File: config.mk
export PLATFORM = ihp-sg13g2
export DESIGN_NAME = digit_latch_scheduler
export DESIGN_NICKNAME = d
export VERILOG_FILES = /design/src/rtl/digit_latch_scheduler.sv
export SDC_FILE = /design/constraint.sdc
export NUM_CORES = 1
export LEC_CHECK = 0
export BUFFER_PORTS_ARGS = -buffer_cell sg13g2_buf_2
export CAP_MARGIN = 15
export CORE_MARGIN = 25
export CORE_UTILIZATION = 50
export CTS_CLUSTER_SIZE = 4
export DETAILED_ROUTE_END_ITERATION = 10
export PLACE_DENSITY = 0.75
export RECOVER_POWER = 50
export SLEW_MARGIN = 20
export SYNTH_ARGS = -nofsm -noshare
export SYNTH_HDL_FRONTEND = slang
export SYNTH_SLANG_ARGS = --single-unit
File: constraint.sdc
create_clock -name clk -period 3 [get_ports clk]
set_clock_uncertainty 0.1 [all_clocks]
set_input_delay 0.15 -clock clk [delete_from_list [all_inputs] [get_ports clk]]
set_output_delay 0.15 -clock clk [all_outputs]
set_load 0.02 [all_outputs]
File: src/rtl/digit_latch_scheduler.sv
// Round-robin writer of six BCD digits onto a shared 7-segment bus with per-digit latch enables.
// Optional macro LEAD_ZERO_BLANK_EN blanks a zero on the Ht digit (index 0).
module digit_latch_scheduler #(
    parameter int unsigned SETUP_CYC  = 1,
    parameter int unsigned STROBE_CYC = 1,
    parameter int unsigned HOLD_CYC   = 1
) (
    input  logic        clk,
    input  logic        rst,
    input  logic [23:0] digits_in,
    input  logic        force_refresh,
    output logic [6:0]  seg_out,
    output logic [5:0]  le,
    output logic        busy,
    output logic        done
);
    localparam int unsigned NUM_DIG = 6;
    localparam int unsigned CNT_W   = 4;
    localparam int unsigned IDX_W   = 3;

    typedef enum logic [1:0] {IDLE, SETUP, STROBE, HOLD} state_t;

    state_t             state, state_nxt;
    logic [CNT_W-1:0]   cnt, cnt_nxt;
    logic [IDX_W-1:0]   idx, rr_ptr;
    logic [3:0]         shadow [NUM_DIG];
    logic [5:0]         dirty, dirty_nxt, changed, gnt_oh;
    logic               grant, done_nxt;
    logic [IDX_W-1:0]   gnt_idx, cand;
    logic [3:0]         gnt_val;
    logic [6:0]         gnt_seg;

    // Index 0 is Ht (bits 23:20), index 5 is So (bits 3:0)
    function automatic logic [3:0] digit_at(input logic [23:0] d, input logic [IDX_W-1:0] i);
        case (i)
            3'd0:    return d[23:20];
            3'd1:    return d[19:16];
            3'd2:    return d[15:12];
            3'd3:    return d[11:8];
            3'd4:    return d[7:4];
            3'd5:    return d[3:0];
            default: return 4'd0;
        endcase
    endfunction

    function automatic logic [6:0] enc(input logic [3:0] v);
        case (v)
            4'd0:    return 7'b1111110;
            4'd1:    return 7'b0110000;
            4'd2:    return 7'b1101101;
            4'd3:    return 7'b1111001;
            4'd4:    return 7'b0110011;
            4'd5:    return 7'b1011011;
            4'd6:    return 7'b1011111;
            4'd7:    return 7'b1110000;
            4'd8:    return 7'b1111111;
            4'd9:    return 7'b1111011;
            default: return 7'b0000000;
        endcase
    endfunction

    // Circular search for the first dirty digit at or after rr_ptr; grants only from IDLE
    always_comb begin
        grant   = 1'b0;
        gnt_idx = '0;
        cand    = '0;
        for (int k = 0; k < int'(NUM_DIG); k++) begin
            cand = IDX_W'((int'(rr_ptr) + k) % NUM_DIG);
            if (state == IDLE && !grant && dirty[cand]) begin
                grant   = 1'b1;
                gnt_idx = cand;
            end
        end
        gnt_val = digit_at(digits_in, gnt_idx);
`ifdef LEAD_ZERO_BLANK_EN
        gnt_seg = (gnt_idx == '0 && gnt_val == 4'd0) ? 7'b0000000 : enc(gnt_val);
`else
        gnt_seg = enc(gnt_val);
`endif
        gnt_oh  = grant ? (6'(1) << gnt_idx) : 6'(0);
    end

    // The granted digit's shadow is refreshed on the same edge, so its compare is masked there
    always_comb begin
        changed = '0;
        for (int i = 0; i < int'(NUM_DIG); i++) begin
            changed[i] = (digit_at(digits_in, IDX_W'(i)) != shadow[i]);
        end
        dirty_nxt = ((changed | dirty) & ~gnt_oh) | {NUM_DIG{force_refresh}};
    end

    always_ff @(posedge clk or posedge rst) begin
        if (rst) begin
            state <= IDLE;
            cnt   <= '0;
        end else begin
            state <= state_nxt;
            cnt   <= cnt_nxt;
        end
    end

    always_comb begin
        state_nxt = state;
        cnt_nxt   = cnt;
        case (state)
            IDLE: begin
                if (grant) begin
                    state_nxt = SETUP;
                    cnt_nxt   = '0;
                end
            end
            SETUP: begin
                if (cnt == CNT_W'(SETUP_CYC - 1)) begin
                    state_nxt = STROBE;
                    cnt_nxt   = '0;
                end else begin
                    cnt_nxt = cnt + CNT_W'(1);
                end
            end
            STROBE: begin
                if (cnt == CNT_W'(STROBE_CYC - 1)) begin
                    state_nxt = (HOLD_CYC == 0) ? IDLE : HOLD;
                    cnt_nxt   = '0;
                end else begin
                    cnt_nxt = cnt + CNT_W'(1);
                end
            end
            HOLD: begin
                if (cnt == CNT_W'(HOLD_CYC - 1)) begin
                    state_nxt = IDLE;
                    cnt_nxt   = '0;
                end else begin
                    cnt_nxt = cnt + CNT_W'(1);
                end
            end
            default: begin
                state_nxt = IDLE;
                cnt_nxt   = '0;
            end
        endcase
        done_nxt = ((state_nxt == STROBE) && (cnt_nxt == CNT_W'(STROBE_CYC - 1)) && (HOLD_CYC == 0))
                 || ((state_nxt == HOLD) && (cnt_nxt == CNT_W'(HOLD_CYC - 1)));
    end

    // Outputs are registered from next-state so they line up with the state they describe
    always_ff @(posedge clk or posedge rst) begin
        if (rst) begin
            idx     <= '0;
            rr_ptr  <= '0;
            dirty   <= '1;
            seg_out <= '0;
            le      <= '0;
            busy    <= 1'b0;
            done    <= 1'b0;
            for (int i = 0; i < int'(NUM_DIG); i++) begin
                shadow[i] <= '0;
            end
        end else begin
            dirty <= dirty_nxt;
            busy  <= (state_nxt != IDLE);
            done  <= done_nxt;
            le    <= (state_nxt == STROBE) ? (6'(1) << idx) : 6'(0);
            if (grant) begin
                idx             <= gnt_idx;
                shadow[gnt_idx] <= gnt_val;
                seg_out         <= gnt_seg;
                rr_ptr          <= (gnt_idx == IDX_W'(NUM_DIG - 1)) ? '0 : gnt_idx + IDX_W'(1);
            end
        end
    end

endmodule

File: ihp-sg13g2_excerpts/config.mk
# Some lines of ihp-sg13g2/config.mk
# The design's config.mk overrides what is set with ?=.
export DONT_USE_CELLS += \
sg13g2_lgcp_1 \
sg13g2_sighold \
sg13g2_slgcp_1 \
sg13g2_dfrbp_2
export IO_PLACER_V ?= Metal2
export IO_PLACER_H ?= Metal3
export CORE_MARGIN ?= 17.5
export PLACE_DENSITY ?= 0.65
export MIN_ROUTING_LAYER    ?= Metal2
export MAX_ROUTING_LAYER    ?= Metal5
File: ihp-sg13g2_excerpts/tech.lef
# Some lines of ihp-sg13g2/lef/sg13g2_tech.lef
LAYER Metal2
  TYPE ROUTING ;
  DIRECTION VERTICAL ;
  PITCH 0.48 ;
  WIDTH 0.20 ;
END Metal2
LAYER Metal3
  TYPE ROUTING ;
  DIRECTION HORIZONTAL ;
  PITCH 0.42 ;
  WIDTH 0.20 ;
END Metal3
LAYER Metal4
  TYPE ROUTING ;
  DIRECTION VERTICAL ;
  PITCH 0.48 ;
  WIDTH 0.20 ;
END Metal4
LAYER Metal5
  TYPE ROUTING ;
  DIRECTION HORIZONTAL ;
  PITCH 0.42 ;
  WIDTH 0.20 ;
END Metal5
# Some lines of ihp-sg13g2/lef/sg13g2_stdcell.lef
SITE CoreSite
  CLASS CORE ;
  SIZE 0.48 BY 3.78 ;
END CoreSite
File: ihp-sg13g2_excerpts/setRC.tcl
# Some lines of ihp-sg13g2/setRC.tcl
# Resistance in kohm and capacitance in pF, per um of wire. Final timing uses extracted values instead.
set_layer_rc -layer Metal2 -resistance 2.53519E-03 -capacitance 1.69121E-04
set_layer_rc -layer Metal3 -resistance 1.54329E-03 -capacitance 1.82832E-04
set_layer_rc -layer Metal4 -resistance 6.31424E-04 -capacitance 1.66454E-04
set_layer_rc -layer Metal5 -resistance 6.84051E-04 -capacitance 8.57431E-05
set_wire_rc -signal -resistance 2.07259E-03 -capacitance 1.73072E-04
set_wire_rc -clock -resistance 2.48603E-03 -capacitance 1.44812E-04
File: ihp-sg13g2_excerpts/cells.lib
/* Excerpt of the cell library that the flow read, with its values unchanged. It holds, for a
   selection of cell families, the type with the most instances after synthesis of the first run. It
   also covers part of the worst setup path after synthesis of the first run. Some of that path's
   arcs have their delay table, in full. Where several tables fit an arc's edges, the slowest sets
   its delay; tables that set no delay on this path are left out. Further tables are examples, with
   their first few index points only. Other cells, attributes and tables are omitted. */
/* ihp-sg13g2/lib/sg13g2_stdcell_typ_1p20V_25C.lib */
library (sg13g2_stdcell_typ_1p20V_25C) {
  delay_model : table_lookup;
  capacitive_load_unit (1,pf);
  leakage_power_unit : "1pW";
  time_unit : "1ns";
  voltage_unit : "1V";
  nom_temperature : 25;
  nom_voltage : 1.2;
  operating_conditions (sg13g2_stdcell_typ_1p20V_25C) {
    process : 1;
    temperature : 25;
    voltage : 1.2;
  }
  lu_table_template (TIMING_DELAY_7x7ds1) {
    variable_1 : input_net_transition;
    variable_2 : total_output_net_capacitance;
  }
  power_lut_template (passive_POWER_7x1ds1) {
    variable_1 : input_transition_time;
  }
  cell (sg13g2_a21oi_1) {
    area : 9.072;
    cell_leakage_power : 114.477;
    pin (Y) {
      direction : "output";
      function : "!((A1*A2)+B1)";
    }
    pin (A1) {
      direction : "input";
      capacitance : 0.00301392;
    }
    pin (A2) {
      direction : "input";
      capacitance : 0.00304949;
    }
    pin (B1) {
      direction : "input";
      capacitance : 0.00287829;
    }
  }
  cell (sg13g2_a221oi_1) {
    area : 14.5152;
    pin (Y) {
      direction : "output";
      function : "!((A1*A2)+(B1*B2)+C1)";
      timing () {
        related_pin : "A2";
        timing_sense : negative_unate;
        timing_type : combinational;
        when : "(A1 * !B1 * !B2 * !C1)";
        cell_fall (TIMING_DELAY_7x7ds1) {
          index_1 ("0.0186, 0.0966, 0.174, 0.3294, 0.6408, 1.263, 2.5074");
          index_2 ("0.001, 0.0234, 0.039, 0.0648, 0.108, 0.18, 0.3");
          values ( \
            "0.0552026, 0.155315, 0.220844, 0.327872, 0.505909, 0.801355, 1.29329", \
            "0.0883934, 0.192661, 0.25844, 0.365528, 0.543579, 0.839288, 1.33081", \
            "0.112074, 0.226075, 0.293782, 0.401708, 0.579876, 0.87565, 1.36818", \
            "0.147756, 0.282244, 0.356759, 0.470356, 0.651347, 0.947513, 1.43954", \
            "0.198737, 0.371859, 0.460826, 0.589753, 0.785599, 1.09101, 1.58485", \
            "0.266986, 0.505638, 0.619567, 0.780686, 1.01003, 1.34929, 1.86871", \
            "0.356952, 0.690319, 0.850505, 1.06355, 1.35743, 1.76887, 2.35952" \
          );
        }
      }
    }
    pin (A1) {
      direction : "input";
      capacitance : 0.00296655;
    }
    pin (A2) {
      direction : "input";
      capacitance : 0.00300247;
    }
    pin (B1) {
      direction : "input";
      capacitance : 0.00292453;
    }
    pin (B2) {
      direction : "input";
      capacitance : 0.00302059;
    }
    pin (C1) {
      direction : "input";
      capacitance : 0.0028559;
    }
  }
  cell (sg13g2_buf_8) {
    area : 23.5872;
    pin (X) {
      direction : "output";
      function : "A";
      timing () {
        related_pin : "A";
        timing_sense : positive_unate;
        timing_type : combinational;
        cell_rise (TIMING_DELAY_7x7ds1) {
          index_1 ("0.0186, 0.0966, 0.174, 0.3294, 0.6408, 1.263, 2.5074");
          index_2 ("0.001, 0.1872, 0.312, 0.5184, 0.864, 1.44, 2.4");
          values ( \
            "0.0558704, 0.128711, 0.172578, 0.244419, 0.365035, 0.565099, 0.898737", \
            "0.0936785, 0.167695, 0.211413, 0.283443, 0.403843, 0.604508, 0.938082", \
            "0.118276, 0.194256, 0.23788, 0.309986, 0.430223, 0.630608, 0.964049", \
            "0.153844, 0.234287, 0.277558, 0.348997, 0.468887, 0.668695, 1.00243", \
            "0.202884, 0.292883, 0.335451, 0.406911, 0.526009, 0.725633, 1.05896", \
            "0.269509, 0.377137, 0.419155, 0.489546, 0.608051, 0.806617, 1.13888", \
            "0.359444, 0.487487, 0.536873, 0.606497, 0.725066, 0.923544, 1.25452" \
          );
        }
      }
    }
    pin (A) {
      direction : "input";
      capacitance : 0.00856578;
    }
  }
  cell (sg13g2_dfrbpq_1) {
    area : 48.9888;
    cell_leakage_power : 510.516;
    pin (Q) {
      direction : "output";
      function : "IQ";
    }
    pin (CLK) {
      direction : "input";
      capacitance : 0.00276968;
      internal_power () {
        rise_power (passive_POWER_7x1ds1) {
          index_1 ("0.0186, 0.0966");
          values ( \
            "0.0110468, 0.0106605" \
          );
        }
      }
    }
    pin (D) {
      direction : "input";
      capacitance : 0.00141962;
    }
    pin (RESET_B) {
      direction : "input";
      capacitance : 0.00508666;
    }
    ff (IQ,IQN) {
      clear : "RESET_B'";
      clocked_on : "CLK";
      next_state : "D";
    }
  }
  cell (sg13g2_mux2_1) {
    area : 18.144;
    cell_leakage_power : 246.339;
    pin (X) {
      direction : "output";
      function : "(!S*A0)+(S*A1)";
    }
    pin (A0) {
      direction : "input";
      capacitance : 0.00278055;
    }
    pin (A1) {
      direction : "input";
      capacitance : 0.00288461;
    }
    pin (S) {
      direction : "input";
      capacitance : 0.00505031;
    }
  }
  cell (sg13g2_nand2_1) {
    area : 7.2576;
    cell_leakage_power : 81.2456;
    pin (Y) {
      direction : "output";
      function : "!(A*B)";
    }
    pin (A) {
      direction : "input";
      capacitance : 0.00288593;
    }
    pin (B) {
      direction : "input";
      capacitance : 0.00297812;
    }
  }
  cell (sg13g2_nor2_2) {
    area : 10.8864;
    pin (Y) {
      direction : "output";
      function : "!(A+B)";
      timing () {
        related_pin : "A";
        timing_sense : negative_unate;
        timing_type : combinational;
        cell_rise (TIMING_DELAY_7x7ds1) {
          index_1 ("0.0186, 0.0966, 0.174, 0.3294, 0.6408, 1.263, 2.5074");
          index_2 ("0.001, 0.0234, 0.039, 0.0648, 0.108, 0.18, 0.3");
          values ( \
            "0.0393946, 0.106203, 0.15156, 0.226241, 0.351065, 0.55913, 0.905332", \
            "0.0627281, 0.136898, 0.183051, 0.258155, 0.383367, 0.591488, 0.938075", \
            "0.0745904, 0.16073, 0.209575, 0.286174, 0.411712, 0.620061, 0.966714", \
            "0.0886413, 0.198483, 0.254663, 0.338018, 0.468399, 0.678387, 1.02547", \
            "0.103554, 0.253653, 0.325128, 0.424193, 0.570256, 0.792368, 1.14477", \
            "0.12346, 0.326083, 0.422011, 0.551189, 0.728166, 0.984079, 1.36435", \
            "0.151259, 0.4223, 0.551574, 0.725507, 0.961217, 1.27751, 1.72753" \
          );
        }
      }
    }
    pin (A) {
      direction : "input";
      capacitance : 0.00580332;
    }
    pin (B) {
      direction : "input";
      capacitance : 0.00560432;
    }
  }
  cell (sg13g2_o21ai_1) {
    area : 9.072;
    cell_leakage_power : 126.64;
    pin (Y) {
      direction : "output";
      function : "!((A1+A2)*B1)";
    }
    pin (A1) {
      direction : "input";
      capacitance : 0.00337155;
    }
    pin (A2) {
      direction : "input";
      capacitance : 0.0033406;
    }
    pin (B1) {
      direction : "input";
      capacitance : 0.00320963;
    }
  }
}
# The excerpt's cells in the synthesized netlist of the first run
[synth_cells_by_type] cell="dfrbpq_1" n=57 area_um2=2792.4
[synth_cells_by_type] cell="mux2_1" n=43 area_um2=780.2
[synth_cells_by_type] cell="nand2_1" n=29 area_um2=210.5
[synth_cells_by_type] cell="a21oi_1" n=26 area_um2=235.9
[synth_cells_by_type] cell="o21ai_1" n=25 area_um2=226.8
[synth_cells_by_type] cell="a221oi_1" n=12 area_um2=174.2
[synth_cells_by_type] cell="buf_8" n=4 area_um2=94.3
[synth_cells_by_type] cell="nor2_2" n=1 area_um2=10.9
[synth_cells_by_type] cell="other types (28)" n=224 area_um2=2512.6
[synth_cells_by_type] cell="total" n=421 area_um2=7037.7

# Cell delays on the worst setup path before layout of the first run
# OpenSTA, ideal clock, no wires.
[synth_path_start] path_type="reg-to-reg" launch_clock_arrival_ns=0.0000
[synth_arcs] cell="dfrbpq_1" arc="CLK->Q" edge_in_out="rise->rise" input_slew_ns=0.0000 fanout=3 load_pF=0.0302 cell_delay_ns=0.2312 t_out_ns=0.2312
[synth_arcs] cell="buf_16" arc="A->X" edge_in_out="rise->rise" input_slew_ns=0.1302 fanout=10 load_pF=0.0485 cell_delay_ns=0.1139 t_out_ns=0.3451
[synth_arcs] cell="buf_16" arc="A->X" edge_in_out="rise->rise" input_slew_ns=0.0310 fanout=10 load_pF=0.0359 cell_delay_ns=0.0689 t_out_ns=0.4140
[synth_arcs] cell="mux4_1" arc="S1->X" edge_in_out="rise->fall" input_slew_ns=0.0235 fanout=2 load_pF=0.0057 cell_delay_ns=0.1265 t_out_ns=0.5405
[synth_arcs] cell="mux2_1" arc="A1->X" edge_in_out="fall->fall" input_slew_ns=0.0468 fanout=6 load_pF=0.0153 cell_delay_ns=0.1565 t_out_ns=0.6970
[synth_arcs] cell="nor2_1" arc="B->Y" edge_in_out="fall->rise" input_slew_ns=0.0702 fanout=1 load_pF=0.0030 cell_delay_ns=0.0635 t_out_ns=0.7605
[synth_arcs] cell="a221oi_1" arc="A2->Y" edge_in_out="rise->fall" input_slew_ns=0.0540 fanout=2 load_pF=0.0055 cell_delay_ns=0.0906 t_out_ns=0.8511
[synth_arcs] cell="or4_1" arc="B->X" edge_in_out="fall->fall" input_slew_ns=0.0857 fanout=1 load_pF=0.0026 cell_delay_ns=0.2102 t_out_ns=1.0614
[synth_arcs] cell="buf_2" arc="A->X" edge_in_out="fall->fall" input_slew_ns=0.0408 fanout=5 load_pF=0.0190 cell_delay_ns=0.0956 t_out_ns=1.1570
[synth_arcs] cell="nor2_2" arc="A->Y" edge_in_out="fall->rise" input_slew_ns=0.0423 fanout=1 load_pF=0.0039 cell_delay_ns=0.0553 t_out_ns=1.2123
[synth_arcs] cell="buf_4" arc="A->X" edge_in_out="rise->rise" input_slew_ns=0.0382 fanout=7 load_pF=0.0393 cell_delay_ns=0.1127 t_out_ns=1.3250
[synth_arcs] cell="buf_8" arc="A->X" edge_in_out="rise->rise" input_slew_ns=0.0560 fanout=10 load_pF=0.0367 cell_delay_ns=0.0881 t_out_ns=1.4131
[synth_arcs] cell="mux2_1" arc="S->X" edge_in_out="rise->fall" input_slew_ns=0.0332 fanout=1 load_pF=0.0029 cell_delay_ns=0.1506 t_out_ns=1.5637
[synth_arcs] cell="a221oi_1" arc="B1->Y" edge_in_out="fall->rise" input_slew_ns=0.0346 fanout=2 load_pF=0.0068 cell_delay_ns=0.1535 t_out_ns=1.7172
[synth_arcs] cell="buf_4" arc="A->X" edge_in_out="rise->rise" input_slew_ns=0.1545 fanout=10 load_pF=0.0308 cell_delay_ns=0.1600 t_out_ns=1.8772
[synth_arcs] cell="o21ai_1" arc="B1->Y" edge_in_out="rise->fall" input_slew_ns=0.0527 fanout=1 load_pF=0.0030 cell_delay_ns=0.0486 t_out_ns=1.9258
[synth_arcs] cell="a221oi_1" arc="A2->Y" edge_in_out="fall->rise" input_slew_ns=0.0409 fanout=1 load_pF=0.0029 cell_delay_ns=0.1445 t_out_ns=2.0702
[synth_arcs] cell="mux2_1" arc="A1->X" edge_in_out="rise->rise" input_slew_ns=0.1072 fanout=1 load_pF=0.0014 cell_delay_ns=0.1113 t_out_ns=2.1815
[synth_capture] arrival_time_ns=2.1815 required_time_ns=2.7812 path_slack_ns=0.5996

==> impl_metrics.csv, run 1 <==
group,metric,value,unit
timing,min_period,2790,ps
yosys,synth_comb_area_leader,"simple AND/OR/NAND/NOR gates",
floorplan,die_w,169,microns
setup_path,r2r_slack,210,ps
final_layout,area_growth_syn_to_layout,14.5,%
yosys,synth_cell_type_count,36,
setup_path,start_kind,"flip-flop",
detailed_routing,wl_metal4,720,microns
final_layout,regArea,2790,sq um
placement,post-dp-hpwl,10600,microns
yosys,synth_ff_type,"dfrbpq_1",
floorplan,die_area,28400,sq um
yosys,synth.area.mux_share,13.3,%
floorplan,core-area,13800,sq um
pwr,peakVddDrop,4.14,mV
yosys,synth_seq_area_share,39.7,%
floorplan,n_tap_cell,0,
timing,drv_fanout,1,
detailed_routing,via_count,3453,
timing,tightest_slew,384,ps
setup_path,path_class,"reg -> reg",
detailed_routing,wirelength,13700,microns
detailed_routing,final_antenna_net_count,0,
final_layout,fillerInstances,721,
detailed_routing,wl_metal3,5420,microns
final_layout,antenna_cells,0,
detailed_routing,drtIter0Drc,225,
yosys,synth_top_area_cell,"dfrbpq_1",
setup_path,r2r_start,"rr_ptr[0]",
yosys,synth-xor-area-share,5.77,%
global_routing,overflow,0,
placement,place.gp.congestion,0.510,
final_layout,multi_input_area,3650,sq um
detailed_routing,wl_per_cell,26.4,microns
cts,h-tree-depth,4,
pwr,pwr_density_cell,414,nW/um^2
placement,portBuffers,41,
timing,setup_viol,0,
yosys,synth-compound-area-share,12.8,%
timing,slew_violations,0,
yosys,syn-num-nets,448,
global_routing,antenna_found_initial,0,
timing,fin_crit_sh,92.9,%
timing,grt_setup_unrepaired,"false",
timing,max_freq,0.359,GHz
job,maxCapViolCount,0,
yosys,synth.ff_latch_count,57,
floorplan,fp-row-count,31,
setup_path,path_max_fanout,8,
timing,hold_violations,0,
cts,clockBufferDepth,2,
yosys,yosys.area_share.simple,19.9,%
cts,cts_tree,"done",
worst_hold_path,hold_start,"digits_in[22]",
worst_hold_path,hold_depth,5,
yosys,syn_inst,421,
yosys,synth_top_cell_area_share,39.7,%
cts,clock_latency,330,ps
yosys,syn_area_per_cell,16.7,sq um
detailed_routing,viasPerCell,6.63,
pwr,p_leak,416,nW
cts,clock-sinks,57,
setup_path,worst_setup_path_end_kind,"flip-flop",
cts,clk_pin_slew,30,ps
floorplan,die_y,169,microns
worst_hold_path,hold_end,"dirty[0]",
floorplan,start_util,50.9,%
yosys,yosys-top-cells-area,"dfrbpq_1, mux2_1, xor2_1",
setup_path,required,3110,ps
final_layout,layout-drive-gt1-share,11.1,%
global_routing,grt_pass1_vias,3456,
setup_path,regToRegEndpoint,"seg_out[3]",
timing,slew_headroom,84.7,%
status,violations,"fanout limit",
placement,dpl-instance-area,7220,sq um
final_layout,final_area,8060,sq um
worst_hold_path,hold_class,"in -> reg",
setup_path,cp.arrival,2900,ps
cts,clockRootBuffer,"buf_4",
timing,setup_tns,0,ps
yosys,syn_area,7040,sq um
detailed_routing,dr.pass1.iters,4,
global_routing,grt_max_degree,17,
yosys,yosys_warnings,1,
global_routing,grt_util_all_layers,6.78,%
floorplan,ios,42,
detailed_routing,drc,0,
status,status,"finished, violations left",
final_layout,nNetsFinal,543,
setup_path,reg2regPathDepth,16,
global_routing,grt_pass1_wl,22100,microns
detailed_routing,wl_metal2,7610,microns
cts,cts_buffers,17,
-- critical path, cell delays in order, from the launching register on --
cell	delay [ps]
dfrbpq_1	280
buf_2	180
buf_1	170
mux2_1	240
nor2_1	120
nor3_2	80
a221oi_1	180
a21o_1	220
nor2_2	80
buf_2	110
mux2_1	140
a221oi_1	170
buf_2	130
buf_1	70
and2_1	150
nand4_1	140
and4_1	110
-- synth_stat cells, types with 2 or more instances --
library cell,number
and2_1,11
xor2_1,19
dfrbpq_1,57
buf_8,4
or2_1,3
buf_4,10
a21o_1,12
o21ai_1,25
buf_2,16
nand4_1,2
xnor2_1,9
or3_1,2
nor2b_1,5
nor4_1,2
mux2_1,43
nand3b_1,10
nand3_1,24
or4_1,2
nor2_1,25
buf_16,2
mux4_1,4
inv_1,15
buf_1,7
a22oi_1,9
nand2b_1,6
a21oi_1,26
and4_1,6
nor3_1,15
nand2_1,29
and3_1,4
a221oi_1,12
-- stage by stage --
| stage | setup WS (ps) | util, % | hold WS (ps) | std cells | power, mW |
|---|---|---|---|---|---|
| 3_5_place_dp | 199 | 52.2 | 178 | 469 | 2.69 |
| 3_3_place_gp | 285 | 52.2 | 175 | 469 | 2.66 |
| 5_1_grt | 19.6 | 58.2 | 36.1 | 521 | 3.53 |
| 6_report | 214 | 58.2 | 48.5 | 521 | 3.34 |
| 2_1_floorplan | 600 | - | 103 | 421 | 2.51 |
| 4_1_cts | 58.5 | 58.0 | 26.8 | 516 | 3.34 |
-- layer usage --
layer   track usage (%)  share of wire [%]  vias to the layer above
Metal4           0.0474                5.2                        0
Metal2             18.7                 55                     1594
Metal3             9.45                 39                      129
Metal1                -                  -                     1730
Metal5                0                  0                        -
-- layout make-up --
cell class | count | share of cell area [%]
Inverter | 15 | 1.01
Sequential cell | 57 | 34.7
Clock buffer | 17 | 4.86
Clock inverter | 7 | 0.473
Timing Repair Buffer | 115 | 13.7
Multi-Input combinational cell | 310 | 45.3
-- registers in the layout, summed over array words and instances, names as in the netlist --
| name | flops |
|---|---|
| shadow | 24 |
| seg_out | 7 |
| dirty | 6 |
| le | 6 |
| cnt | 4 |
| idx | 3 |
| rr_ptr | 3 |
| state | 2 |
| busy | 1 |
| done | 1 |
-- timing repair --
item / CTS / global route
setup endpoints to repair: 0 / 7
setup buffers: 0 / 5
endpoints found under the hold margin: 26 / 0
resized for setup: 0 / 3
hold buffers: 23 / 0
-- how the worst max path moves through the flow --
| stage | startpoint | to | slack (ps) | cells past startpoint |
|---|---|---|---|---|
| after floorplan | rr_ptr[1] | seg_out[0] | 600 | 17 |
| after global placement | rr_ptr[0] | seg_out[3] | 290 | 15 |
| after detailed placement | rr_ptr[1] | seg_out[3] | 200 | 15 |
| after CTS | rr_ptr[0] | dirty[4] | 60 | 14 |
| after global routing | rr_ptr[0] | seg_out[3] | 20 | 15 |
| final | rr_ptr[0] | seg_out[3] | 210 | 16 |
-- cells in the final DEF, fill, tap and decap left out, types with 4 or more instances in the layout --
cell type	synthesis	routed
inv_1	15	22
mux4_1	4	4
nor3_1	15	15
nand3_1	24	24
buf_2	16	34
buf_1	7	58
a21o_1	12	12
dlygate4sd3_1	0	23
and4_1	6	6
xnor2_1	9	9
buf_8	4	16
nor2_1	25	25
mux2_1	43	43
dfrbpq_1	57	57
and2_1	11	11
nor2b_1	5	5
a21oi_1	26	25
a221oi_1	12	12
xor2_1	19	19
o21ai_1	25	25
nand2b_1	6	6
and3_1	4	4
nand2_1	29	28
nand3b_1	10	10
a22oi_1	9	9
-- report_power, final --
part | switching (mW) | internal [mW] | total [mW]
sequential | 0.130 | 1.41 | 1.54
combinational | 0.615 | 0.553 | 1.17
clock | 0.222 | 0.407 | 0.629
-- cell families after synthesis --
logic type,Yosys count
xor+xnor,28
simple gates,150
buf+inv,54
flops,57
compound gates,85
mux,47
Note: power is estimated with default switching activity, not from simulation.
==> run 2: changes to the inputs <==
PLACE_DENSITY = 0.7   (was 0.75)
==> impl_metrics.csv, run 2 (synthesis gave the netlist of run 1 again) <==
group,metric,value,unit
status,status,"finished, violations left",
status,violations,"fanout limit",
worst_hold_path,hold_class,"in -> reg",
final_layout,fin_cells,528,
setup_path,cp.arrival,2880,ps
floorplan,n_tap_cell,0,
job,maxCapViolCount,0,
placement,dp.cells,470,
final_layout,final_common_cell,"buf_1",
global_routing,grt_pass1_wl,22400,microns
timing,setup_viol,0,
timing,setup_tns,0,ps
global_routing,grt.busiest_layer,"Metal2",
timing,slew_violations,0,
detailed_routing,viasPerCell,6.59,
floorplan,die_w,169,microns
timing,hold_violations,0,
setup_path,start_kind,"flip-flop",
global_routing,antenna_found_initial,0,
detailed_routing,via_count,3480,
timing,fin_crit_sh,92.1,%
floorplan,die_y,169,microns
timing,drv_fanout,1,
final_layout,reg.largest.list,"shadow: 24 flops, seg_out: 7 flops",
cts,clockBufferDepth,2,
cts,cts_buffers,17,
final_layout,layout-drive-gt1-share,10.0,%
detailed_routing,drtIter0Drc,190,
setup_path,worst_setup_path_end_kind,"flip-flop",
cts,h-tree-depth,4,
final_layout,fillerInstances,717,
detailed_routing,wirelength,13900,microns
placement,post-dp-hpwl,10400,microns
global_routing,grt_max_degree,17,
final_layout,regMostFlops,"shadow",
final_layout,antenna_cells,0,
floorplan,start_util,50.9,%
global_routing,grt_util_all_layers,6.74,%
final_layout,area_growth_syn_to_layout,15.3,%
floorplan,core-area,13800,sq um
cts,clock-sinks,57,
global_routing,overflow,0,
setup_path,path_max_fanout,8,
global_routing,use_metal2,18.5,%
detailed_routing,dr.pass1.iters,4,
pwr,p_leak,413,nW
setup_path,path_class,"reg -> reg",
floorplan,fp-row-count,31,
placement,place.gp.congestion,0.511,
final_layout,multi_input_area,3640,sq um
placement,portBuffers,41,
timing,tightest_slew,366,ps
timing,min_period,2760,ps
cts,cts_tree,"done",
global_routing,grt_pass1_vias,3465,
floorplan,ios,42,
timing,slew_headroom,85.4,%
timing,grt_setup_unrepaired,"false",
pwr,pwr_density_cell,415,nW/um^2
final_layout,mostFrequentLayoutCells,"buf_1, dfrbpq_1, mux2_1",
detailed_routing,final_antenna_net_count,0,
final_layout,nNetsFinal,550,
pwr,peakVddDrop,7.62,mV
cts,clock_latency,330,ps
setup_path,required,3110,ps
cts,clockRootBuffer,"buf_4",
detailed_routing,wl_per_cell,26.2,microns
detailed_routing,drc,0,
final_layout,regArea,2790,sq um
cts,clk_pin_slew,30,ps
global_routing,metal4_usage,0.0316,%
floorplan,die_area,28400,sq um
timing,max_freq,0.362,GHz
final_layout,largest_register_ffs,24,
global_routing,grt_use_metal3,9.47,%
[run 2: cell types whose count changed in the layout (fill, tap and decap cells not counted)]
cell	delta
buf_1	+10
buf_4	+1
nand2_1	+1
nand2_2	-1
buf_8	+1
a21oi_2	-1
a21oi_1	+1
buf_2	-5
[run 2: critical path, cell delays in order, from the launching register on]
cell and delay, ps:
dfrbpq_1 280, buf_1 180, nand3b_1 100, a21o_1 140
and4_1 270, a221oi_1 150, a21o_1 200, nor2_2 160
buf_4 170, mux2_1 170, a221oi_1 130, buf_2 140
and2_1 170, nand4_1 160, and4_1 120
[run 2: repair_timing]
action / CTS / global route
hold endpoints to repair: 28 / 0
setup endpoints to repair: 0 / 7
setup buffers: 0 / 11
hold buffers: 23 / 0
gates resized for setup: 0 / 0
[run 2: area by class of cell]
cell class	instances	share of cell area, %
clock buffers	17	4.83
flip-flops and latches	57	34.4
clock inverters	7	0.470
inverters	15	1.01
repair buffers	122	14.4
multi-input cells	310	44.8
[run 2: metrics by stage]
stage          util [%]  power [mW]  setup WS (ps)  hold WS, ps  area [sq um]
6_report           58.6        3.36            238         45.2          8110
5_1_grt            58.6        3.55           58.3         44.3          8110
4_1_cts            58.2        3.35            109         35.0          8050
3_5_place_dp       52.4        2.69            115          180          7250
3_3_place_gp       52.4        2.66            175          175          7250
2_1_floorplan         -        2.51            600          103          7040
[run 2: routing by layer]
layer / part of all wire (%) / vias up / routed length [microns]
Metal3: 40 / 104 / 5500
Metal2: 57 / 1629 / 7920
Metal1: - / 1747 / -
Metal4: 3.2 / 0 / 445
Metal5: 0 / - / 0
[run 2: final timing paths]
kind	from	endpoint	slack [ps]	cells after the start
max	rr_ptr[0]	seg_out[3]	240	14
min	digits_in[20]	dirty[0]	50	5
max reg2reg	rr_ptr[0]	seg_out[3]	240	14
min reg2reg	seg_out[1]	seg_out[1]	190	2
max in group asynchronous	rst	shadow[12]	1670	6
min in group asynchronous	rst	le[0]	370	3
[run 2: report_power, final]
part           internal (mW)  total [mW]  switching (mW)
sequential              1.41        1.55           0.139
clock                  0.408       0.639           0.231
combinational          0.566        1.18           0.610
total                   2.38        3.36           0.979
==> run 3: changes to the inputs <==
CELL_PAD_IN_SITES_DETAIL_PLACEMENT = 1   (was not set)
CELL_PAD_IN_SITES_GLOBAL_PLACEMENT = 1   (was not set)
CORE_UTILIZATION = 48   (was 50)
PLACE_DENSITY = not set   (was 0.7)
PLACE_DENSITY_LB_ADDON = 0.1   (was not set)
==> impl_metrics.csv, run 3 (synthesis gave the netlist of run 1 again) <==
group,metric,value,unit
placement,place_ws,106,ps
cts,clockBufferDepth,2,
timing,drv_fanout,1,
detailed_routing,wirelength,15600,microns
setup_path,cp.arrival,2960,ps
global_routing,antenna_found_initial,0,
cts,h-tree-depth,4,
final_layout,regArea,2790,sq um
final_layout,reg.largest.list,"shadow: 24 flops, seg_out: 7 flops",
setup_path,worst_setup_path_end_kind,"flip-flop",
floorplan,n_tap_cell,0,
floorplan,die_y,171,microns
timing,setup_tns,0,ps
pwr,p_total,3.40,mW
floorplan,start_util,49.9,%
placement,dp.cells,470,
detailed_routing,viasPerCell,6.62,
timing,hold_violations,0,
cts,cts_tree,"done",
final_layout,final_common_cell,"buf_1",
detailed_routing,final_antenna_net_count,0,
global_routing,grt_max_degree,17,
global_routing,grt_util_all_layers,7.58,%
cts,clockRootBuffer,"buf_4",
cts,clock-sinks,57,
cts,clk_pin_slew,30,ps
timing,min_period,2840,ps
final_layout,fin_cells,521,
cts,clock_latency,330,ps
final_layout,area_growth_syn_to_layout,14.7,%
detailed_routing,wl_metal4,679,microns
detailed_routing,drc,0,
pwr,pwr_density_cell,420,nW/um^2
pwr,seq_power_share,45.8,%
setup_path,path_class,"reg -> reg",
timing,fin_crit_sh,94.6,%
final_layout,regMostFlops,"shadow",
detailed_routing,wl_metal2,8750,microns
status,status,"finished, violations left",
final_layout,layout-drive-gt1-share,11.3,%
global_routing,grt_pass1_vias,3672,
timing,grt_setup_unrepaired,"false",
setup_path,start_kind,"flip-flop",
detailed_routing,drtIter0Drc,200,
status,violations,"fanout limit",
placement,dpl-instance-area,7250,sq um
setup_path,required,3120,ps
setup_path,path_max_fanout,8,
pwr,peakVddDrop,4.67,mV
timing,max_freq,0.352,GHz
setup_path,reg2regPathDepth,14,
pwr,pwr-share-comb,35.3,%
timing,setup_ws,161,ps
worst_hold_path,hold_class,"in -> async",
timing,slew_violations,0,
detailed_routing,wl_per_cell,30.0,microns
final_layout,nNetsFinal,543,
floorplan,die_area,29300,sq um
placement,post-dp-hpwl,11800,microns
global_routing,grt_pass1_wl,25200,microns
floorplan,die_w,171,microns
pwr,p_leak,374,nW
final_layout,largest_register_ffs,24,
final_layout,final_area,8070,sq um
detailed_routing,via_count,3447,
detailed_routing,wl_metal3,6220,microns
placement,portBuffers,41,
pwr,internal-power,2.38,mW
final_layout,antenna_cells,0,
pwr,clockPowerShare,18.9,%
final_layout,fillerInstances,944,
timing,slew_headroom,84.1,%
final_layout,mostFrequentLayoutCells,"buf_1, dfrbpq_1, mux2_1",
global_routing,overflow,0,
pwr,p_sw,1.01,mW
pwr,switching_share,29.8,%
timing,setup_viol,0,
timing,tightest_slew,397,ps
floorplan,core-area,14100,sq um
cts,cts_buffers,17,
detailed_routing,dr.pass1.iters,4,
placement,place.gp.congestion,0.496,
final_layout,multi_input_area,3640,sq um
floorplan,ios,42,
job,maxCapViolCount,0,
floorplan,fp-row-count,31,
[run 3: cell types whose count changed in the layout (fill, tap and decap cells not counted), sizes merged]
cell	change
buf	-7
[run 3: cell type report]
type	instances	share of cell area [%]
multi-input combinational	310	45.1
sequential	57	34.6
timing repair buffer	115	14.0
clock buffer	17	4.85
inverter	15	1.01
clock inverter	7	0.472
[run 3: metrics by stage]
stage,hold slack [ps],utilization [%]
after global placement,174,51.4
after CTS,12.5,57.1
after floorplan,103,-
final,36.6,57.2
after detailed placement,177,51.4
after global routing,32.0,57.2
[run 3: metal layers]
metal,vias to the layer above,part of all wire [%],track usage (%)
Metal1,1735,-,-
Metal2,1616,56,20.3
Metal3,96,40,10.7
Metal4,0,4.3,0.435
Metal5,-,0,0
[run 3: timing repair]
action                                  4_1_cts  5_1_grt
hold endpoints to repair                     26        0
hold buffers                                 23        0
endpoints found under the setup margin        0        7
setup buffers                                 0        4
resized for setup                             0        5
[run 3: power by group through the flow]
stage          sequential (mW)  clock (mW)  combinational (mW)
5_1_grt                   1.58       0.695                1.33
2_1_floorplan             1.53           0               0.978
6_report                  1.56       0.643                1.20
4_1_cts                   1.55       0.657                1.20
3_3_place_gp              1.55           0                1.14
3_5_place_dp              1.56           0                1.17
[run 3: worst max-delay path, stage by stage, from the launching register on]
cell and delay [ps]:
dfrbpq_1 250, buf_4 170, mux4_1 260, mux2_1 220
nor2_1 120, a221oi_1 90, or4_1 310, nor2_2 150
buf_2 130, mux2_1 170, a221oi_1 150, buf_2 160
and2_1 180, nand4_1 140, and4_1 110
[run 3: path summary, 6_finish.rpt]
check | startpoint | end | slack (ps)
setup / recovery | rr_ptr[0] | seg_out[3] | 160
hold / removal | rst | shadow[8] | 40
setup reg to reg | rr_ptr[0] | seg_out[3] | 160
hold reg to reg | seg_out[5] | seg_out[5] | 180
max in group asynchronous | rst | dirty[2] | 2080
min in group clk | digits_in[20] | dirty[0] | 40
